The PDK used here is ASAP7 with modified .lib files: the timing, capacitance and power values were changed, while the .lef, .gds and wire RC files are unchanged. All results below are for the modified .lib, and differ from what the original PDK gives.

[src/rtl/a2_serial_encoder_pkg.sv]
// Shared state encoding and saturation constants for the bit-serial
// sign/magnitude to two's-complement encoder.
package a2_pkg;

  typedef enum logic [1:0] {
    IDLE  = 2'd0,
    SHIFT = 2'd1,
    DONE  = 2'd2
  } a2_state_e;

  localparam int A2_DW_DEFAULT = 8;

  // Largest positive word for width dw: 2^(dw-1)-1.
  function automatic logic [63:0] a2_sat_pos(input int dw);
    a2_sat_pos = (64'd1 << (dw - 1)) - 64'd1;
  endfunction

  // Most-negative word for width dw: 2^(dw-1).
  function automatic logic [63:0] a2_sat_neg(input int dw);
    a2_sat_neg = 64'd1 << (dw - 1);
  endfunction

  localparam logic [A2_DW_DEFAULT-1:0] A2_SAT_POS_DEFAULT = A2_DW_DEFAULT'(a2_sat_pos(A2_DW_DEFAULT));
  localparam logic [A2_DW_DEFAULT-1:0] A2_SAT_NEG_DEFAULT = A2_DW_DEFAULT'(a2_sat_neg(A2_DW_DEFAULT));

endpackage

[src/rtl/a2_serial_encoder_negate_cell.sv]
// One bit of serial negation: bits up to and including the first 1 are
// copied, every later bit is inverted.
module a2_negate_cell (
  input  logic m_bit,
  input  logic neg,
  input  logic seen_in,
  output logic out_bit,
  output logic seen_out
);

  // Copy/invert decision and running first-one flag
  always_comb begin
    seen_out = seen_in | m_bit;
    if (neg && seen_in) begin
      out_bit = ~m_bit;
    end else begin
      out_bit = m_bit;
    end
  end

endmodule

[src/rtl/a2_serial_encoder.sv]
// Bit-serial, LSB-first sign/magnitude to two's-complement encoder with a
// start/busy/done handshake and saturation on unrepresentable magnitudes.
module a2_serial_encoder
  import a2_pkg::*;
#(
  parameter int DW = A2_DW_DEFAULT
) (
  input  logic          clk,
  input  logic          rst,
  input  logic          start,
  input  logic          sign,
  input  logic [DW-1:0] magnitude,
  output logic          busy,
  output logic          done,
  output logic [DW-1:0] result,
  output logic          overflow
);

  localparam int            CW      = $clog2(DW);
  localparam logic [CW-1:0] LAST    = CW'(DW - 1);
  localparam logic [DW-1:0] SAT_POS = DW'(a2_sat_pos(DW));
  localparam logic [DW-1:0] SAT_NEG = DW'(a2_sat_neg(DW));

  a2_state_e     r_state;
  a2_state_e     w_next;
  logic [DW-1:0] r_mag;
  logic [DW-1:0] r_shift;
  logic [DW-1:0] r_result;
  logic [CW-1:0] r_cnt;
  logic          r_sign;
  logic          r_ovf;
  logic          r_ovf_out;
  logic          r_seen;
  logic          r_busy;
  logic          r_done;

  logic          w_ovf;
  logic          w_out_bit;
  logic          w_seen_next;
  logic [DW-1:0] w_shift_next;
  logic [DW-1:0] w_sat;

  a2_negate_cell u_cell (
    .m_bit    (r_mag[r_cnt]),
    .neg      (r_sign & ~r_ovf),
    .seen_in  (r_seen),
    .out_bit  (w_out_bit),
    .seen_out (w_seen_next)
  );

  // Overflow test on the live operand and the matching saturation word
  always_comb begin
    if (sign) begin
      w_ovf = magnitude[DW-1] & (|magnitude[DW-2:0]);
      w_sat = SAT_NEG;
    end else begin
      w_ovf = magnitude[DW-1];
      w_sat = SAT_POS;
    end
  end

  // Saturated operands keep their preloaded word; others shift in from the MSB
  always_comb begin
    if (r_ovf) begin
      w_shift_next = r_shift;
    end else begin
      w_shift_next = {w_out_bit, r_shift[DW-1:1]};
    end
  end

  // Next-state logic
  always_comb begin
    w_next = r_state;
    case (r_state)
      IDLE: begin
        if (start) begin
          w_next = SHIFT;
        end else begin
          w_next = IDLE;
        end
      end
      SHIFT: begin
        if (r_cnt == LAST) begin
          w_next = DONE;
        end else begin
          w_next = SHIFT;
        end
      end
      DONE:    w_next = IDLE;
      default: w_next = IDLE;
    endcase
  end

  // State register
  always_ff @(posedge clk) begin
    if (rst) begin
      r_state <= IDLE;
    end else begin
      r_state <= w_next;
    end
  end

  // Handshake outputs, operand capture, serial shift and result update
  always_ff @(posedge clk) begin
    if (rst) begin
      r_busy    <= 1'b0;
      r_done    <= 1'b0;
      r_mag     <= {DW{1'b0}};
      r_shift   <= {DW{1'b0}};
      r_result  <= {DW{1'b0}};
      r_cnt     <= {CW{1'b0}};
      r_sign    <= 1'b0;
      r_ovf     <= 1'b0;
      r_ovf_out <= 1'b0;
      r_seen    <= 1'b0;
    end else begin
      r_busy <= (w_next != IDLE);
      r_done <= (r_state == DONE);
      case (r_state)
        IDLE: begin
          if (start) begin
            r_sign  <= sign;
            r_mag   <= magnitude;
            r_ovf   <= w_ovf;
            r_cnt   <= {CW{1'b0}};
            r_seen  <= 1'b0;
            r_shift <= w_ovf ? w_sat : {DW{1'b0}};
          end
        end
        SHIFT: begin
          r_cnt   <= r_cnt + CW'(1);
          r_seen  <= w_seen_next;
          r_shift <= w_shift_next;
          // Consumers only ever see the completed word
          if (r_cnt == LAST) begin
            r_result  <= w_shift_next;
            r_ovf_out <= r_ovf;
          end
        end
        DONE: begin
          r_cnt <= {CW{1'b0}};
        end
        default: begin
          r_cnt <= {CW{1'b0}};
        end
      endcase
    end
  end

  assign busy     = r_busy;
  assign done     = r_done;
  assign result   = r_result;
  assign overflow = r_ovf_out;

endmodule

[config.mk]
export PLATFORM = asap7
export DESIGN_NAME = a2_serial_encoder
export DESIGN_NICKNAME = d
export VERILOG_FILES = /design/src/rtl/a2_serial_encoder_pkg.sv /design/src/rtl/a2_serial_encoder_negate_cell.sv /design/src/rtl/a2_serial_encoder.sv
export SDC_FILE = /design/constraint.sdc
export NUM_CORES = 1
export LEC_CHECK = 0
export BUFFER_PORTS_ARGS = -buffer_cell BUFx2_ASAP7_75t_R
export CAP_MARGIN = 20
export CORE_MARGIN = 1
export CORE_UTILIZATION = 25
export CORNER = WC
export DETAILED_ROUTE_END_ITERATION = 8
export PLACE_DENSITY = 0.45
export SLEW_MARGIN = 0
export SYNTH_ARGS = -nofsm -noshare
export SYNTH_HDL_FRONTEND = slang
export SYNTH_SLANG_ARGS = --single-unit
export WC_NLDM_LIB_FILES = /design/modified/asap7sc7p5t_AO_RVT_SS_nldm_211120.lib /design/modified/asap7sc7p5t_INVBUF_RVT_SS_nldm_220122.lib /design/modified/asap7sc7p5t_OA_RVT_SS_nldm_211120.lib /design/modified/asap7sc7p5t_SIMPLE_RVT_SS_nldm_211120.lib /design/modified/asap7sc7p5t_SEQ_RVT_SS_nldm_220123.lib
[constraint.sdc]
# times in ps, capacitances in fF
create_clock -name clk -period 810 [get_ports clk]
set_input_delay 81 -clock clk [delete_from_list [all_inputs] [get_ports clk]]
set_output_delay 81 -clock clk [all_outputs]
set_load 10 [all_outputs]
[asap7_excerpts/config.mk]
# From asap7/config.mk (excerpt)
# The design's config.mk overrides what is set with ?=.
export DONT_USE_CELLS          = *x1p*_ASAP7* *xp*_ASAP7*
export DONT_USE_CELLS          += SDF* ICG*
export IO_PLACER_H             ?= M4
export IO_PLACER_V             ?= M5
export PLACE_DENSITY ?= 0.60
export MIN_ROUTING_LAYER       ?= M2
export MIN_CLK_ROUTING_LAYER   ?= M4
export MAX_ROUTING_LAYER       ?= M7
[asap7_excerpts/tech.lef]
# From asap7/lef/asap7_tech_1x_201209.lef (excerpt)
LAYER M2
  TYPE ROUTING ;
  DIRECTION HORIZONTAL ;
  WIDTH 0.018 ;
  PITCH 0.045 0.036 ;
END M2
LAYER M3
  TYPE ROUTING ;
  DIRECTION VERTICAL ;
  PITCH 0.036 ;
  WIDTH 0.018 ;
END M3
LAYER M4
  TYPE ROUTING ;
  DIRECTION HORIZONTAL ;
  PITCH 0.048 ;
  WIDTH 0.024 ;
END M4
LAYER M5
  TYPE ROUTING ;
  DIRECTION VERTICAL ;
  PITCH 0.048 ;
  WIDTH 0.024 ;
END M5
LAYER M6
  TYPE ROUTING ;
  DIRECTION HORIZONTAL ;
  PITCH 0.064 ;
  WIDTH 0.032 ;
END M6
LAYER M7
  TYPE ROUTING ;
  DIRECTION VERTICAL ;
  PITCH 0.064 ;
  WIDTH 0.032 ;
  TYPE ROUTING ;
  DIRECTION VERTICAL ;
END M7
# From asap7/lef/asap7sc7p5t_28_R_1x_220121a.lef (excerpt)
SITE asap7sc7p5t
  CLASS CORE ;
  SIZE 0.054 BY 0.270 ;
END asap7sc7p5t
[asap7_excerpts/setRC.tcl]
# From asap7/setRC.tcl (excerpt)
# Resistance in kohm and capacitance in fF, per um of wire. Final timing uses extracted values instead.
set_layer_rc -layer M2 -resistance 4.62311E-02 -capacitance 1.84542E-01
set_layer_rc -layer M3 -resistance 3.63251E-02 -capacitance 1.53955E-01
set_layer_rc -layer M4 -resistance 2.03083E-02 -capacitance 1.89434E-01
set_layer_rc -layer M5 -resistance 1.93005E-02 -capacitance 1.71593E-01
set_layer_rc -layer M6 -resistance 1.18619E-02 -capacitance 1.76146E-01
set_layer_rc -layer M7 -resistance 1.25311E-02 -capacitance 1.47030E-01
set_wire_rc -signal -resistance 3.23151E-02 -capacitance 1.73323E-01
set_wire_rc -clock -resistance 5.13971E-02 -capacitance 1.44549E-01
[asap7_excerpts/modified/cells.lib]
/* modified .lib: these are not the original PDK's values */
/* Excerpt of the modified library that the flow read. It holds, for a selection of cell families,
   the type with the most instances after synthesis (run 1). Some cells of the worst setup path
   after layout (run 1) are included. Delay tables are given for some arcs of that path, cut to the
   rows and columns near its slews and loads. Where several tables fit an arc's edges, the slowest
   sets its delay; tables that set no delay on this path are left out. The other tables are samples,
   cut to their first index points. All files have the units and conditions of the first. Everything
   else is left out. */
/* /design/modified/asap7sc7p5t_AO_RVT_SS_nldm_211120.lib (modified) */
library (asap7sc7p5t_AO_RVT_SS_nldm_211120) {
  delay_model : table_lookup;
  capacitive_load_unit (1,ff);
  leakage_power_unit : "1pW";
  time_unit : "1ps";
  voltage_unit : "1V";
  input_threshold_pct_fall : 50;
  input_threshold_pct_rise : 50;
  nom_voltage : 0.63;
  output_threshold_pct_fall : 50;
  output_threshold_pct_rise : 50;
  slew_lower_threshold_pct_fall : 10;
  slew_lower_threshold_pct_rise : 10;
  slew_upper_threshold_pct_fall : 90;
  slew_upper_threshold_pct_rise : 90;
  lu_table_template (delay_template_7x7_x1) {
    variable_1 : input_net_transition;
    variable_2 : total_output_net_capacitance;
  }
  cell (AO21x1_ASAP7_75t_R) {
    area : 0.08748;
    leakage_power () {
      value : 1372.19;
    }
    pin (Y) {
      direction : output;
      function : "(A1 * A2) + (B)";
      timing () {
        related_pin : "A1";
        timing_sense : positive_unate;
        timing_type : combinational;
        cell_rise (delay_template_7x7_x1) {
          index_1 ("5, 10, 20");
          index_2 ("0.72, 1.44");
          values ( \
            "13.2464, 16.0652", \
            "13.9243, 16.7447", \
            "15.2353, 18.0374" \
          );
        }
      }
    }
    pin (A1) {
      direction : input;
      capacitance : 0.550521;
    }
    pin (A2) {
      direction : input;
      capacitance : 0.56523;
    }
    pin (B) {
      direction : input;
      capacitance : 0.566181;
    }
  }
}
/* /design/modified/asap7sc7p5t_INVBUF_RVT_SS_nldm_220122.lib (modified) */
library (asap7sc7p5t_INVBUF_RVT_SS_nldm_211120) {
  lu_table_template (delay_template_7x7_x1) {
    variable_1 : input_net_transition;
    variable_2 : total_output_net_capacitance;
  }
  cell (BUFx2_ASAP7_75t_R) {
    area : 0.0729;
    leakage_power () {
      value : 1772.75;
    }
    pin (Y) {
      direction : output;
      function : "A";
      timing () {
        related_pin : "A";
        timing_sense : positive_unate;
        timing_type : combinational;
        cell_rise (delay_template_7x7_x1) {
          index_1 ("5, 10");
          index_2 ("1.44, 2.88");
          values ( \
            "18.3053, 22.2786", \
            "19.7281, 23.7192" \
          );
        }
      }
    }
    pin (A) {
      direction : input;
      capacitance : 0.562215;
    }
  }
  cell (INVx1_ASAP7_75t_R) {
    area : 0.04374;
    leakage_power () {
      value : 318.221;
    }
    pin (Y) {
      direction : output;
      function : "!A";
      timing () {
        related_pin : "A";
        timing_sense : negative_unate;
        timing_type : combinational;
        cell_rise (delay_template_7x7_x1) {
          index_1 ("40, 80, 160");
          index_2 ("5.76, 11.52");
          values ( \
            "46.4913, 77.2945", \
            "59.2523, 90.1513", \
            "80.8255, 115.79" \
          );
        }
      }
    }
    pin (A) {
      direction : input;
      capacitance : 0.509314;
    }
  }
}
/* /design/modified/asap7sc7p5t_OA_RVT_SS_nldm_211120.lib (modified) */
library (asap7sc7p5t_OA_RVT_SS_nldm_211120) {
  lu_table_template (delay_template_7x7_x1) {
    variable_1 : input_net_transition;
    variable_2 : total_output_net_capacitance;
  }
  power_lut_template (power_template_7x7_x1) {
    variable_1 : input_transition_time;
    variable_2 : total_output_net_capacitance;
  }
  cell (OA211x2_ASAP7_75t_R) {
    area : 0.11664;
    leakage_power () {
      value : 1773.33;
    }
    pin (Y) {
      direction : output;
      function : "(A1 * B * C) + (A2 * B * C)";
      internal_power () {
        related_pin : "C";
        when : "(!A1 * A2 * B)";
        rise_power (power_template_7x7_x1) {
          index_1 ("5, 10, 20");
          index_2 ("1.44, 2.88, 5.76");
          values ( \
            "0.128342, 0.131705, 0.136487", \
            "0.127738, 0.131111, 0.135938", \
            "0.126675, 0.130316, 0.135075" \
          );
        }
      }
    }
    pin (A1) {
      direction : input;
      capacitance : 0.447993;
    }
    pin (A2) {
      direction : input;
      capacitance : 0.476589;
    }
    pin (B) {
      direction : input;
      capacitance : 0.361293;
    }
    pin (C) {
      direction : input;
      capacitance : 0.371404;
    }
  }
  cell (OA222x2_ASAP7_75t_R) {
    area : 0.17496;
    pin (Y) {
      direction : output;
      function : "(A1 * B1 * C1) + (A1 * B1 * C2) + (A1 * B2 * C1) + (A1 * B2 * C2) + (A2 * B1 * C1) + (A2 * B1 * C2) + (A2 * B2 * C1) + (A2 * B2 * C2)";
      timing () {
        related_pin : "C1";
        timing_sense : positive_unate;
        timing_type : combinational;
        when : "(!A1 * A2 * !B1 * B2 * !C2)";
        cell_fall (delay_template_7x7_x1) {
          index_1 ("10, 20, 40");
          index_2 ("1.44, 2.88, 5.76");
          values ( \
            "41.6007, 46.8546, 55.1594", \
            "43.9852, 49.2436, 57.5373", \
            "49.1626, 54.4094, 62.6994" \
          );
        }
      }
    }
    pin (A1) {
      direction : input;
      capacitance : 0.542221;
    }
    pin (A2) {
      direction : input;
      capacitance : 0.498573;
    }
    pin (B1) {
      direction : input;
      capacitance : 0.497936;
    }
    pin (B2) {
      direction : input;
      capacitance : 0.455049;
    }
    pin (C1) {
      direction : input;
      capacitance : 0.501362;
    }
    pin (C2) {
      direction : input;
      capacitance : 0.471585;
    }
  }
}
/* /design/modified/asap7sc7p5t_SIMPLE_RVT_SS_nldm_211120.lib (modified) */
library (asap7sc7p5t_SIMPLE_RVT_SS_nldm_211120) {
  lu_table_template (delay_template_7x7_x1) {
    variable_1 : input_net_transition;
    variable_2 : total_output_net_capacitance;
  }
  power_lut_template (power_template_7x7_x1) {
    variable_1 : input_transition_time;
    variable_2 : total_output_net_capacitance;
  }
  cell (AND2x2_ASAP7_75t_R) {
    area : 0.08748;
    leakage_power () {
      value : 1964.86;
    }
    pin (Y) {
      direction : output;
      function : "(A * B)";
      timing () {
        related_pin : "A";
        timing_sense : positive_unate;
        timing_type : combinational;
        cell_rise (delay_template_7x7_x1) {
          index_1 ("5, 10, 20");
          index_2 ("1.44, 2.88, 5.76");
          values ( \
            "18.1322, 21.7679, 28.1715", \
            "19.046, 22.6799, 29.0879", \
            "20.7245, 24.3471, 30.7532" \
          );
        }
      }
    }
    pin (A) {
      direction : input;
      capacitance : 0.56832;
    }
    pin (B) {
      direction : input;
      capacitance : 0.622793;
    }
  }
  cell (NAND2x1_ASAP7_75t_R) {
    area : 0.08748;
    leakage_power () {
      value : 540.547;
    }
    pin (Y) {
      direction : output;
      function : "(!A) + (!B)";
      internal_power () {
        related_pin : "B";
        rise_power (power_template_7x7_x1) {
          index_1 ("5, 10");
          index_2 ("0.72, 1.44, 2.88");
          values ( \
            "0.153286, 0.15808, 0.161568", \
            "0.14699, 0.152994, 0.157152" \
          );
        }
      }
    }
    pin (A) {
      direction : input;
      capacitance : 0.980393;
    }
    pin (B) {
      direction : input;
      capacitance : 0.979911;
    }
  }
  cell (NAND2x2_ASAP7_75t_R) {
    area : 0.1458;
    pin (Y) {
      direction : output;
      function : "(!A) + (!B)";
      timing () {
        related_pin : "B";
        timing_sense : negative_unate;
        timing_type : combinational;
        cell_fall (delay_template_7x7_x1) {
          index_1 ("40, 80, 160");
          index_2 ("2.88, 5.76");
          values ( \
            "18.2893, 24.5948", \
            "23.8383, 32.4645", \
            "30.6251, 42.7095" \
          );
        }
      }
    }
    pin (A) {
      direction : input;
      capacitance : 1.89869;
    }
    pin (B) {
      direction : input;
      capacitance : 2.02561;
    }
  }
  cell (NOR2x1_ASAP7_75t_R) {
    area : 0.08748;
    leakage_power () {
      value : 649.214;
    }
    pin (Y) {
      direction : output;
      function : "(!A * !B)";
      timing () {
        related_pin : "B";
        timing_sense : negative_unate;
        timing_type : combinational;
        cell_rise (delay_template_7x7_x1) {
          index_1 ("10, 20");
          index_2 ("0.72, 1.44");
          values ( \
            "12.0111, 16.2534", \
            "14.6973, 18.9099" \
          );
        }
      }
    }
    pin (A) {
      direction : input;
      capacitance : 1.01542;
    }
    pin (B) {
      direction : input;
      capacitance : 1.03211;
    }
  }
  cell (OR2x2_ASAP7_75t_R) {
    area : 0.08748;
    leakage_power () {
      value : 1537.39;
    }
    pin (Y) {
      direction : output;
      function : "(A) + (B)";
    }
    pin (A) {
      direction : input;
      capacitance : 0.482495;
    }
    pin (B) {
      direction : input;
      capacitance : 0.496557;
    }
  }
  cell (OR3x1_ASAP7_75t_R) {
    area : 0.08748;
    pin (Y) {
      direction : output;
      function : "(A) + (B) + (C)";
      timing () {
        related_pin : "B";
        timing_sense : positive_unate;
        timing_type : combinational;
        cell_rise (delay_template_7x7_x1) {
          index_1 ("80, 160");
          index_2 ("5.76, 11.52, 23.04");
          values ( \
            "38.2399, 57.8204, 96.8289", \
            "43.9795, 63.6085, 102.679" \
          );
        }
      }
    }
    pin (A) {
      direction : input;
      capacitance : 0.560163;
    }
    pin (B) {
      direction : input;
      capacitance : 0.521121;
    }
    pin (C) {
      direction : input;
      capacitance : 0.521652;
    }
  }
}
/* /design/modified/asap7sc7p5t_SEQ_RVT_SS_nldm_220123.lib (modified) */
library (asap7sc7p5t_SEQ_RVT_SS_nldm_220123) {
  lu_table_template (delay_template_7x7) {
    variable_1 : input_net_transition;
    variable_2 : total_output_net_capacitance;
  }
  power_lut_template (passive_power_template_7x1) {
    variable_1 : input_transition_time;
  }
  cell (DFFHQNx1_ASAP7_75t_R) {
    area : 0.2916;
    leakage_power () {
      value : 2927.86;
    }
    pin (QN) {
      direction : output;
      function : "IQN";
      timing () {
        related_pin : "CLK";
        timing_sense : non_unate;
        timing_type : rising_edge;
        cell_fall (delay_template_7x7) {
          index_1 ("20, 40");
          index_2 ("2.88, 5.76, 11.52, 23.04");
          values ( \
            "91.93, 110.22, 140.114, 194.954", \
            "98.4874, 116.781, 146.728, 201.519" \
          );
        }
      }
    }
    pin (CLK) {
      direction : input;
      capacitance : 0.433239;
      internal_power () {
        when : "(!D * !QN)";
        fall_power (passive_power_template_7x1) {
          index_1 ("5, 10, 20");
          values ( \
            "0.446789, 0.444707, 0.440651" \
          );
        }
      }
    }
    pin (D) {
      direction : input;
      capacitance : 0.508984;
    }
    ff (IQN,IQNN) {
      clocked_on : "CLK";
      next_state : "!D";
    }
  }
}
Results with the modified .lib:
Yosys cells after proc, flatten, opt, wreduce, memory -nomap -nowiden

Cells that the tools add are included.

Input port bits: 12
Word-level logic and storage cells: 46
Output and inout port bits: 11
Register bits after elaboration: 35

Eq/ne operators: 4
Multiplexer cells: 16
Reduce and logical (&&, ||, !) cells: 8
Bitwise operators: 5
Magnitude comparators: 1
Add/sub/neg operators: 1

Operators by type and width:

| kind                | count |
|---|---|
| $mux 8              | 4 |
| $pmux 8 s2          | 1 |
| $reduce_or 7->1     | 1 |
| $pmux 3 s2          | 1 |
| $reduce_and 2->1    | 3 |
| $mux 1              | 5 |
| $lt 3x4->1 const B  | 1 |
| $pmux 2 s2          | 1 |
| $reduce_bool 2->1   | 2 |
| $add 3x1->3 const B | 1 |
| $bmux 1 s3          | 1 |
| $eq 3x3->1 const B  | 1 |
| $mux 3              | 1 |
| $and 1x1->1         | 2 |
| $eq 2x1->1 const B  | 1 |
| $eq 2x2->1 const B  | 1 |
| $logic_not 2->1     | 1 |
| $mux 2              | 1 |
| $ne 2x2->1 const B  | 1 |
| $not 1->1           | 2 |
| $pmux 1 s2          | 1 |
| $logic_and 1x1->1   | 1 |
| $or 1x1->1          | 1 |

Logic depth before layout (Yosys ltp)

Gate-level depths: netlist (run 1).

Depth in word-level cells: 6
Mapped depth: 7
Depth with buffers taken out: 5

By module

A second synthesis (run 1) with hierarchy kept.

Cell total of the unflattened synthesis: 217
Area total of the unflattened synthesis: 27.527 sq um

Modules (own cells, without submodules):

| module            | area an instance (sq um) | cells an instance | times used |
|---|---|---|---|
| a2_serial_encoder | 27.090                   | 214               | 1 |
| a2_negate_cell    | 0.437                    | 3                 | 1 |

Least setup slack after synthesis (run 1)

Ideal clock, no wire load.

Path type: register to register
Start point: reg r_state[1]
End point: reg r_mag[5]
Arrival: 255.1 ps
Cell stages (with the launch flop): 8
Required time: 784.3 ps
Clock period less this slack: 280.8 ps
Setup slack: 529.2 ps
Setup time: 25.7 ps
Path through: DFFHQNx1 > INVx2 > OR3x1 > BUFx6f > BUFx6f > NAND2x1 > OA211x2 > BUFx2

Longest elaborated chain between the ends: 2

Ends and longest elaborated chain:

| item                       | line                     | source |
|---|---|---|
| from (decl)                | a2_serial_encoder.sv:24  | `a2_state_e r_state;` |
| from (signal assigned)     | a2_serial_encoder.sv:99  | `r_state <= w_next;` |
| $logic_not 2->1            | a2_serial_encoder.sv:119 | `case (r_state)` |
| $reduce_and 2->1 (no line) | --                       |  |
| to (signal assigned)       | a2_serial_encoder.sv:108 | `r_mag <= {DW{1'b0}};` |
| to (signal assigned)       | a2_serial_encoder.sv:123 | `r_mag <= magnitude;` |
| to (decl)                  | a2_serial_encoder.sv:26  | `logic [DW-1:0] r_mag;` |

Every way passes these cells.
A chain may end at the register's enable or synchronous reset.

Worst setup path after layout (run 1)

Start point: reg r_ovf
End point: reg r_shift[4]

Longest elaborated chain between the ends: 2

Ends and longest elaborated chain:

| item                   | line                     | source |
|---|---|---|
| from (decl)            | a2_serial_encoder.sv:31  | `logic r_ovf;` |
| from (signal assigned) | a2_serial_encoder.sv:124 | `r_ovf <= w_ovf;` |
| $mux 8                 | a2_serial_encoder.sv:64  | `if (r_ovf) begin` |
| $pmux 8 s2             | a2_serial_encoder.sv:119 |  |
| to (signal assigned)   | a2_serial_encoder.sv:109 | `r_shift <= {DW{1'b0}};` |
| to (signal assigned)   | a2_serial_encoder.sv:127 | `r_shift <= w_ovf ? w_sat : {DW{1'b0}};` |
| to (signal assigned)   | a2_serial_encoder.sv:133 | `r_shift <= w_shift_next;` |
| to (decl)              | a2_serial_encoder.sv:27  | `logic [DW-1:0] r_shift;` |

Every way passes these cells.

Use of the excerpt's cells after synthesis (run 1)

Cells by type:

| cell             | count | total area (sq um) |
|---|---|---|
| DFFHQNx1         | 35    | 10.206 |
| OA211x2          | 19    | 2.216 |
| INVx1            | 19    | 0.831 |
| NAND2x1          | 13    | 1.137 |
| NOR2x1           | 13    | 1.137 |
| BUFx2            | 13    | 0.948 |
| AO21x1           | 9     | 0.787 |
| OR2x2            | 9     | 0.787 |
| AND2x2           | 7     | 0.612 |
| OR3x1            | 7     | 0.612 |
| OA222x2          | 6     | 1.050 |
| NAND2x2          | 2     | 0.292 |
| other types (12) | 40    | 4.782 |
| total            | 192   | 25.398 |

Slew, load and delay along the final worst setup path (run 1)

Loads are pin plus wire capacitance. Wire resistance can move a delay away from a plain table lookup.

Path type: register to register
Launch clock arrival: 58.7 ps

Arc by arc:

| cell     | pins      | edge in and out | wire delay to the input (ps) | slew at the input (ps) | fanout | output load (fF) | arc delay (ps) |
|---|---|---|---|---|---|---|---|
| DFFHQNx1 | CLK -> QN | rise -> fall    | 0.0                          | 38.8                   | 11     | 6.51             | 120.1 |
| INVx1    | A -> Y    | fall -> rise    | 0.3                          | 87.4                   | 11     | 6.65             | 65.9 |
| OR3x1    | B -> Y    | rise -> rise    | 0.4                          | 94.0                   | 8      | 7.17             | 43.2 |
| NAND2x2  | B -> Y    | rise -> fall    | 1.2                          | 59.9                   | 7      | 4.65             | 25.3 |
| OA222x2  | C1 -> Y   | fall -> fall    | 0.8                          | 36.5                   | 1      | 1.13             | 47.1 |
| NOR2x1   | B -> Y    | fall -> rise    | 0.1                          | 16.4                   | 1      | 0.58             | 12.9 |

Arrival: 375.9 ps
Required time: 846.4 ps
Setup slack: 470.5 ps

Results with the modified .lib:
==> results of run 1 <==
## path summary, 6_finish.rpt
kind | slack (ps) | cells after the start | to
setup / recovery | 470 | 5 | r_shift[4]
hold / removal | 52 | 4 | r_cnt[2]
setup reg to reg | 470 | 5 | r_shift[4]
hold reg to reg | 68 | 1 | result[1]
## cell families after synthesis
| family | synth area share, % |
|---|---|
| AND/OR/NAND/NOR | 20.7 |
| AO/OA/AOI/OAI | 27.8 |
| buffers and inverters | 11.4 |
| flip-flops | 40.2 |
## worst max-delay path, stage by stage, from the launching register on
cell      delay [ps]
DFFHQNx1         120
INVx1             66
OR3x1             43
NAND2x2           25
OA222x2           47
NOR2x1            13
## state kept, by name (all words and copies together) (netlist names)
signal / flops
busy: 1
done: 1
r_ovf: 1
r_sign: 1
r_seen: 1
overflow: 1
r_mag: 8
r_state: 2
result: 8
r_shift: 8
r_cnt: 3
## routing by layer
| metal | part of all wire, % | track usage [%] | up-vias |
|---|---|---|---|
| M3 | 44 | 7.05 | 76 |
| M6 | 0 | 0 | 0 |
| M1 | - | - | 676 |
| M4 | 6.9 | 1.35 | 22 |
| M2 | 44 | 9.56 | 900 |
| M7 | 0 | 0 | - |
| M5 | 5.2 | 2.04 | 0 |
## power by group
part / leakage (nW) / internal, mW / switching (mW)
clock: 10.8 / 0.00961 / 0.0133
combinational: 168 / 0.00500 / 0.00630
sequential: 86.2 / 0.0421 / 0.00188
## Yosys cell counts
master     n
OR3x1      7
BUFx2     13
NAND2x2    2
AOI21x1    2
OR2x2      9
NOR2x1    13
DFFHQNx1  35
OA21x2     6
OR4x1      4
OAI21x1    1
AND2x2     7
AND3x1     3
BUFx3      4
NAND2x1   13
BUFx6f     4
OA211x2   19
OA222x2    6
INVx2      3
AO32x1     2
AO21x1     9
OAI22x1    3
INVx1     19
AOI211x1   7
AO33x2     1
## final cells by class
| cell class | instances | area [um2] | area share (%) |
|---|---|---|---|
| multi-input cells | 114 | 12.3 | 43.9 |
| flip-flops and latches | 35 | 10.2 | 36.4 |
| well taps | 74 | 2.16 | 7.70 |
| repair buffers | 22 | 1.60 | 5.72 |
| inverters | 22 | 1.01 | 3.59 |
| clock buffers | 7 | 0.714 | 2.55 |
| clock inverters | 1 | 0.0437 | 0.156 |
## metrics by stage
step	setup slack, ps	utilization, %	area (um2)
finish	470	27.9	28.0
global route	455	27.9	28.0
CTS	471	27.9	28.0
detailed placement	478	27.2	27.3
global placement	479	27.2	27.3
floorplan	529	-	25.4
==> results.sh, run 1 <==
export IMPL_cts_hold_buf=0
export IMPL_dieArea_um2=146
export IMPL_p_total_mw=0.0784
export IMPL_initial_core_util_pct=25.3
export IMPL_std_cell_rows=37
export IMPL_synth_top_cell_by_area="DFFHQNx1"
export IMPL_tightest_slew_ps=135
export IMPL_peakVddDrop_v=0.000688
export IMPL_timing_hold_ws_ps=52.0
export IMPL_drv_slew=0
export IMPL_cts_tree="done"
export IMPL_grt_pass1_wl_um=757
export IMPL_ys_seq_elements=35
export IMPL_fp_dieH_um=12.1
export IMPL_detail_route_antenna_nets=0
export IMPL_grt_start_max_net_pins=20
export IMPL_cap_violations=0
export IMPL_arrival_ps=376
export IMPL_vias=1674
export IMPL_max_freq_mhz=2950
export IMPL_root_buffer="BUFx2"
export IMPL_leakage_nw=265
export IMPL_final_hold_viol_count=0
export IMPL_fin_cells=275
export IMPL_route_m3_wl_um=203
export IMPL_min_period_over_period_pct=41.9
export IMPL_synthCells=192
export IMPL_routed_via_density=6.09
export IMPL_drt_pass1_iter_count=4
export IMPL_placedCellCount=267
export IMPL_crit_fanout=11
export IMPL_io_buffers=22
export IMPL_drt_iter0_drc=31
export IMPL_coreArea_um2=100
export IMPL_cts_htree_levels=2
export IMPL_m4WireLength_um=32
export IMPL_ys_warn_count=1
export IMPL_critPathLaunch="r_ovf"
export IMPL_cts_made_buffers=5
export IMPL_layout_drive_gt1_share_pct=40.8
export IMPL_final_cell_mix="DFFHQNx1, BUFx2, INVx1, OA211x2"
export IMPL_min_delay_start="start"
export IMPL_hpwlAfterDp_um=331
export IMPL_setup_tns_ps=0
export IMPL_yosysTopAreaCellShare_pct=40.2
export IMPL_max_slew_margin_rel_pct=57.7
export IMPL_synth_nets=204
export IMPL_ys_seq_area_share_pct=40.2
export IMPL_worstHoldPathType="in -> reg"
export IMPL_layout_commonest_cell="DFFHQNx1"
export IMPL_synth_area_um2=25.4
export IMPL_clockBufferDepth=2
export IMPL_fillers=494
export IMPL_grtUsageTotal_pct=4.04
export IMPL_cp_data_required_time_ps=846
export IMPL_setup_viol=0
export IMPL_area_growth_syn_to_layout_pct=10.4
export IMPL_worstSetupStartpointType="flip-flop"
export IMPL_r2r_start="r_ovf"
export IMPL_finalWirelength_um=465
export IMPL_grt_pass1_vias=1571
export IMPL_clkSinkCount=35
export IMPL_routabilityCongestion=0.539
export IMPL_crit_path_end_kind="flip-flop"
export IMPL_power_density_nw_per_um2=2800
export IMPL_syn_area_per_cell_um2=0.132
export IMPL_diodes=0
export IMPL_crit_type="reg -> reg"
export IMPL_die_w_um=12.1
export IMPL_fin_worst_skew_ps=6.34
export IMPL_wl_m2_um=205
export IMPL_rsz0062_at_grt="false"
export IMPL_period_minus_slack_ps=340
export IMPL_outcome="finished, final reports clean"
export IMPL_grt_ovfl_total=0
export IMPL_final_nets=212
export IMPL_top_level_ports=23
export IMPL_drcViolationCount=0
export IMPL_clk_latency_ps=59
export IMPL_clkSlewWorstSetupHoldPaths_ps=39
export IMPL_synth_cell_types=24
export IMPL_ctsResizeCount=0
export IMPL_wire_per_inst_um=1.69
export IMPL_cts_setup_buffers=0
export IMPL_yosys_top_cells_area="DFFHQNx1, OA211x2, AOI211x1, NAND2x1, NOR2x1"
Power figures use the tool's default switching activity.
==> inputs of run 2 (changes only) <==
==> constraint.sdc (replaced) <==
# times in ps, capacitances in fF
create_clock -name clk -period 336 [get_ports clk]
set_input_delay 33.6 -clock clk [delete_from_list [all_inputs] [get_ports clk]]
set_output_delay 33.6 -clock clk [all_outputs]
set_load 10 [all_outputs]
Results with the modified .lib:
==> results.sh, run 2 (synthesis gave the netlist of run 1 again) <==
export IMPL_outcome="finished, final reports clean"
export IMPL_internal_power_mw=0.133
export IMPL_leakage_nw=273
export IMPL_setup_viol=0
export IMPL_crit_path_end_kind="flip-flop"
export IMPL_peakVddDrop_v=0.00148
export IMPL_clkSlewWorstSetupHoldPaths_ps=36
export IMPL_grt_pass1_vias=1605
export IMPL_setup_tns_ps=0
export IMPL_power_density_nw_per_um2=6490
export IMPL_placedCellCount=275
export IMPL_worst_path_buf_inv=1
export IMPL_max_slew_margin_rel_pct=60.5
export IMPL_cp_data_required_time_ps=392
export IMPL_drcViolationCount=0
export IMPL_worstSetupStartpointType="flip-flop"
export IMPL_grt_ovfl_total=0
export IMPL_cts_setup_buffers=0
export IMPL_grt_pass1_wl_um=764
export IMPL_worstHoldPathType="in -> reg"
export IMPL_p_total_mw=0.185
export IMPL_rsz0062_at_grt="false"
export IMPL_clkSinkCount=35
export IMPL_worst_path_dominant_cell_family="flip-flops"
export IMPL_fin_worst_skew_ps=4.67
export IMPL_power_share_sequential_pct=56.8
export IMPL_detail_route_antenna_nets=0
export IMPL_routabilityCongestion=0.504
export IMPL_finalWirelength_um=471
export IMPL_max_stage_delay_ps=110
export IMPL_rrSetupSlack_ps=41
export IMPL_top_level_ports=23
export IMPL_clk_latency_ps=58
export IMPL_hpwlAfterDp_um=343
export IMPL_critPathLaunch="r_state[0]"
export IMPL_vias=1697
export IMPL_cts_made_buffers=5
export IMPL_final_nets=220
export IMPL_crit_slowest_cell="DFFHQNx1"
export IMPL_crit_type="reg -> reg"
export IMPL_setup_ws_ps=41.1
export IMPL_p_switching_mw=0.0519
export IMPL_final_cell_mix="DFFHQNx1, BUFx2, INVx1, OA211x2"
export IMPL_r2r_cells=5
export IMPL_diodes=0
export IMPL_ctsResizeCount=0
export IMPL_area_growth_syn_to_layout_pct=12.3
export IMPL_path_cells="INVx2 > NAND2x2 > NOR2x1 > OA211x2 > AO33x2"
export IMPL_rr_endpoint="result[7]"
export IMPL_switching_share_pct=28.0
export IMPL_tightest_slew_ps=127
export IMPL_r2r_start="r_state[0]"
export IMPL_drt_iter0_drc=69
export IMPL_dieArea_um2=146
export IMPL_crit_fanout=8
export IMPL_root_buffer="BUFx2"
export IMPL_drt_pass1_iter_count=3
export IMPL_min_period_over_period_pct=87.8
export IMPL_cts_hold_buf=0
export IMPL_wire_per_inst_um=1.66
export IMPL_io_buffers=22
export IMPL_coreArea_um2=100
export IMPL_grtUsageTotal_pct=4.04
export IMPL_arrival_ps=351
export IMPL_layout_commonest_cell="DFFHQNx1"
export IMPL_fp_dieH_um=12.1
export IMPL_fin_cells=283
export IMPL_std_cell_rows=37
export IMPL_clockBufferDepth=2
export IMPL_cap_violations=0
export IMPL_cts_tree="done"
export IMPL_clkPwrFrac_pct=27.1
export IMPL_routed_via_density=6.00
export IMPL_p_comb_share_pct=16.1
export IMPL_max_freq_mhz=3390
export IMPL_crit_end="result[7]"
export IMPL_cts_htree_levels=2
export IMPL_layout_drive_gt1_share_pct=42.6
export IMPL_grt_start_max_net_pins=20
export IMPL_final_hold_viol_count=0
export IMPL_drv_slew=0
export IMPL_crit_cells=5
export IMPL_dp_slack_ps=47.1
export IMPL_period_minus_slack_ps=295
export IMPL_die_w_um=12.1
export IMPL_initial_core_util_pct=25.3
-- run 2: changes by cell type in the layout (fill, tap and decap cells not counted) --
cell,previous run,this run
BUFx8,2,0
BUFx10,0,1
BUFx3,0,1
INVx1,20,21
BUFx2,27,34
-- run 2: per-layer routing --
metal | wire length, um | vias to the layer above | part of all wire (%) | track usage, %
M6 | 0 | 0 | 0 | 0
M2 | 216 | 931 | 46 | 9.57
M4 | 23 | 20 | 4.9 | 1.22
M7 | 0 | - | 0 | 0
M5 | 21 | 0 | 4.5 | 1.96
M3 | 210 | 54 | 45 | 7.21
M1 | - | 692 | - | -
-- run 2: worst min path at each step --
stage | start | to | slack, ps | cells after the start
after global placement | result[6] | result[6] | 70 | 1
after global routing | magnitude[3] | r_mag[3] | 4 | 2
after floorplan | start | r_cnt[2] | 52 | 3
final | start | r_cnt[2] | 6 | 4
after detailed placement | result[0] | result[0] | 70 | 1
after CTS | start | r_cnt[2] | 5 | 4
-- run 2: power groups by stage --
stage                     Combinational, mW  Sequential [mW]  Clock, mW
final                                0.0298            0.105     0.0502
after global routing                 0.0315            0.105     0.0549
after CTS                            0.0298            0.105     0.0519
after detailed placement             0.0297            0.109          0
after global placement               0.0298            0.109          0
after floorplan                      0.0281            0.108          0
-- run 2: worst register-to-register path: stages, from the launching register on --
cell      delay (ps)
DFFHQNx1         110
INVx2             30
NAND2x2           27
NOR2x1            37
OA211x2           56
AO33x2            33
-- run 2: metrics by stage --
stage / instance area, um2 / utilization (%) / hold slack (ps)
3_5_place_dp: 27.9 / 27.8 / 69.9
4_1_cts: 28.5 / 28.4 / 4.78
6_report: 28.5 / 28.4 / 6.30
3_3_place_gp: 27.9 / 27.8 / 70.1
5_1_grt: 28.5 / 28.4 / 3.61
2_1_floorplan: 25.4 / - / 51.5
-- run 2: area by class of cell --
| class | instances | area [um2] |
|---|---|---|
| fillers | 480 | 71.8 |
| clock buffers | 6 | 0.569 |
| flip-flops and latches | 35 | 10.2 |
| well taps | 74 | 2.16 |
| clock inverters | 2 | 0.0875 |
| repair buffers | 30 | 2.20 |
| inverters | 22 | 1.01 |
| multi-input cells | 114 | 12.3 |
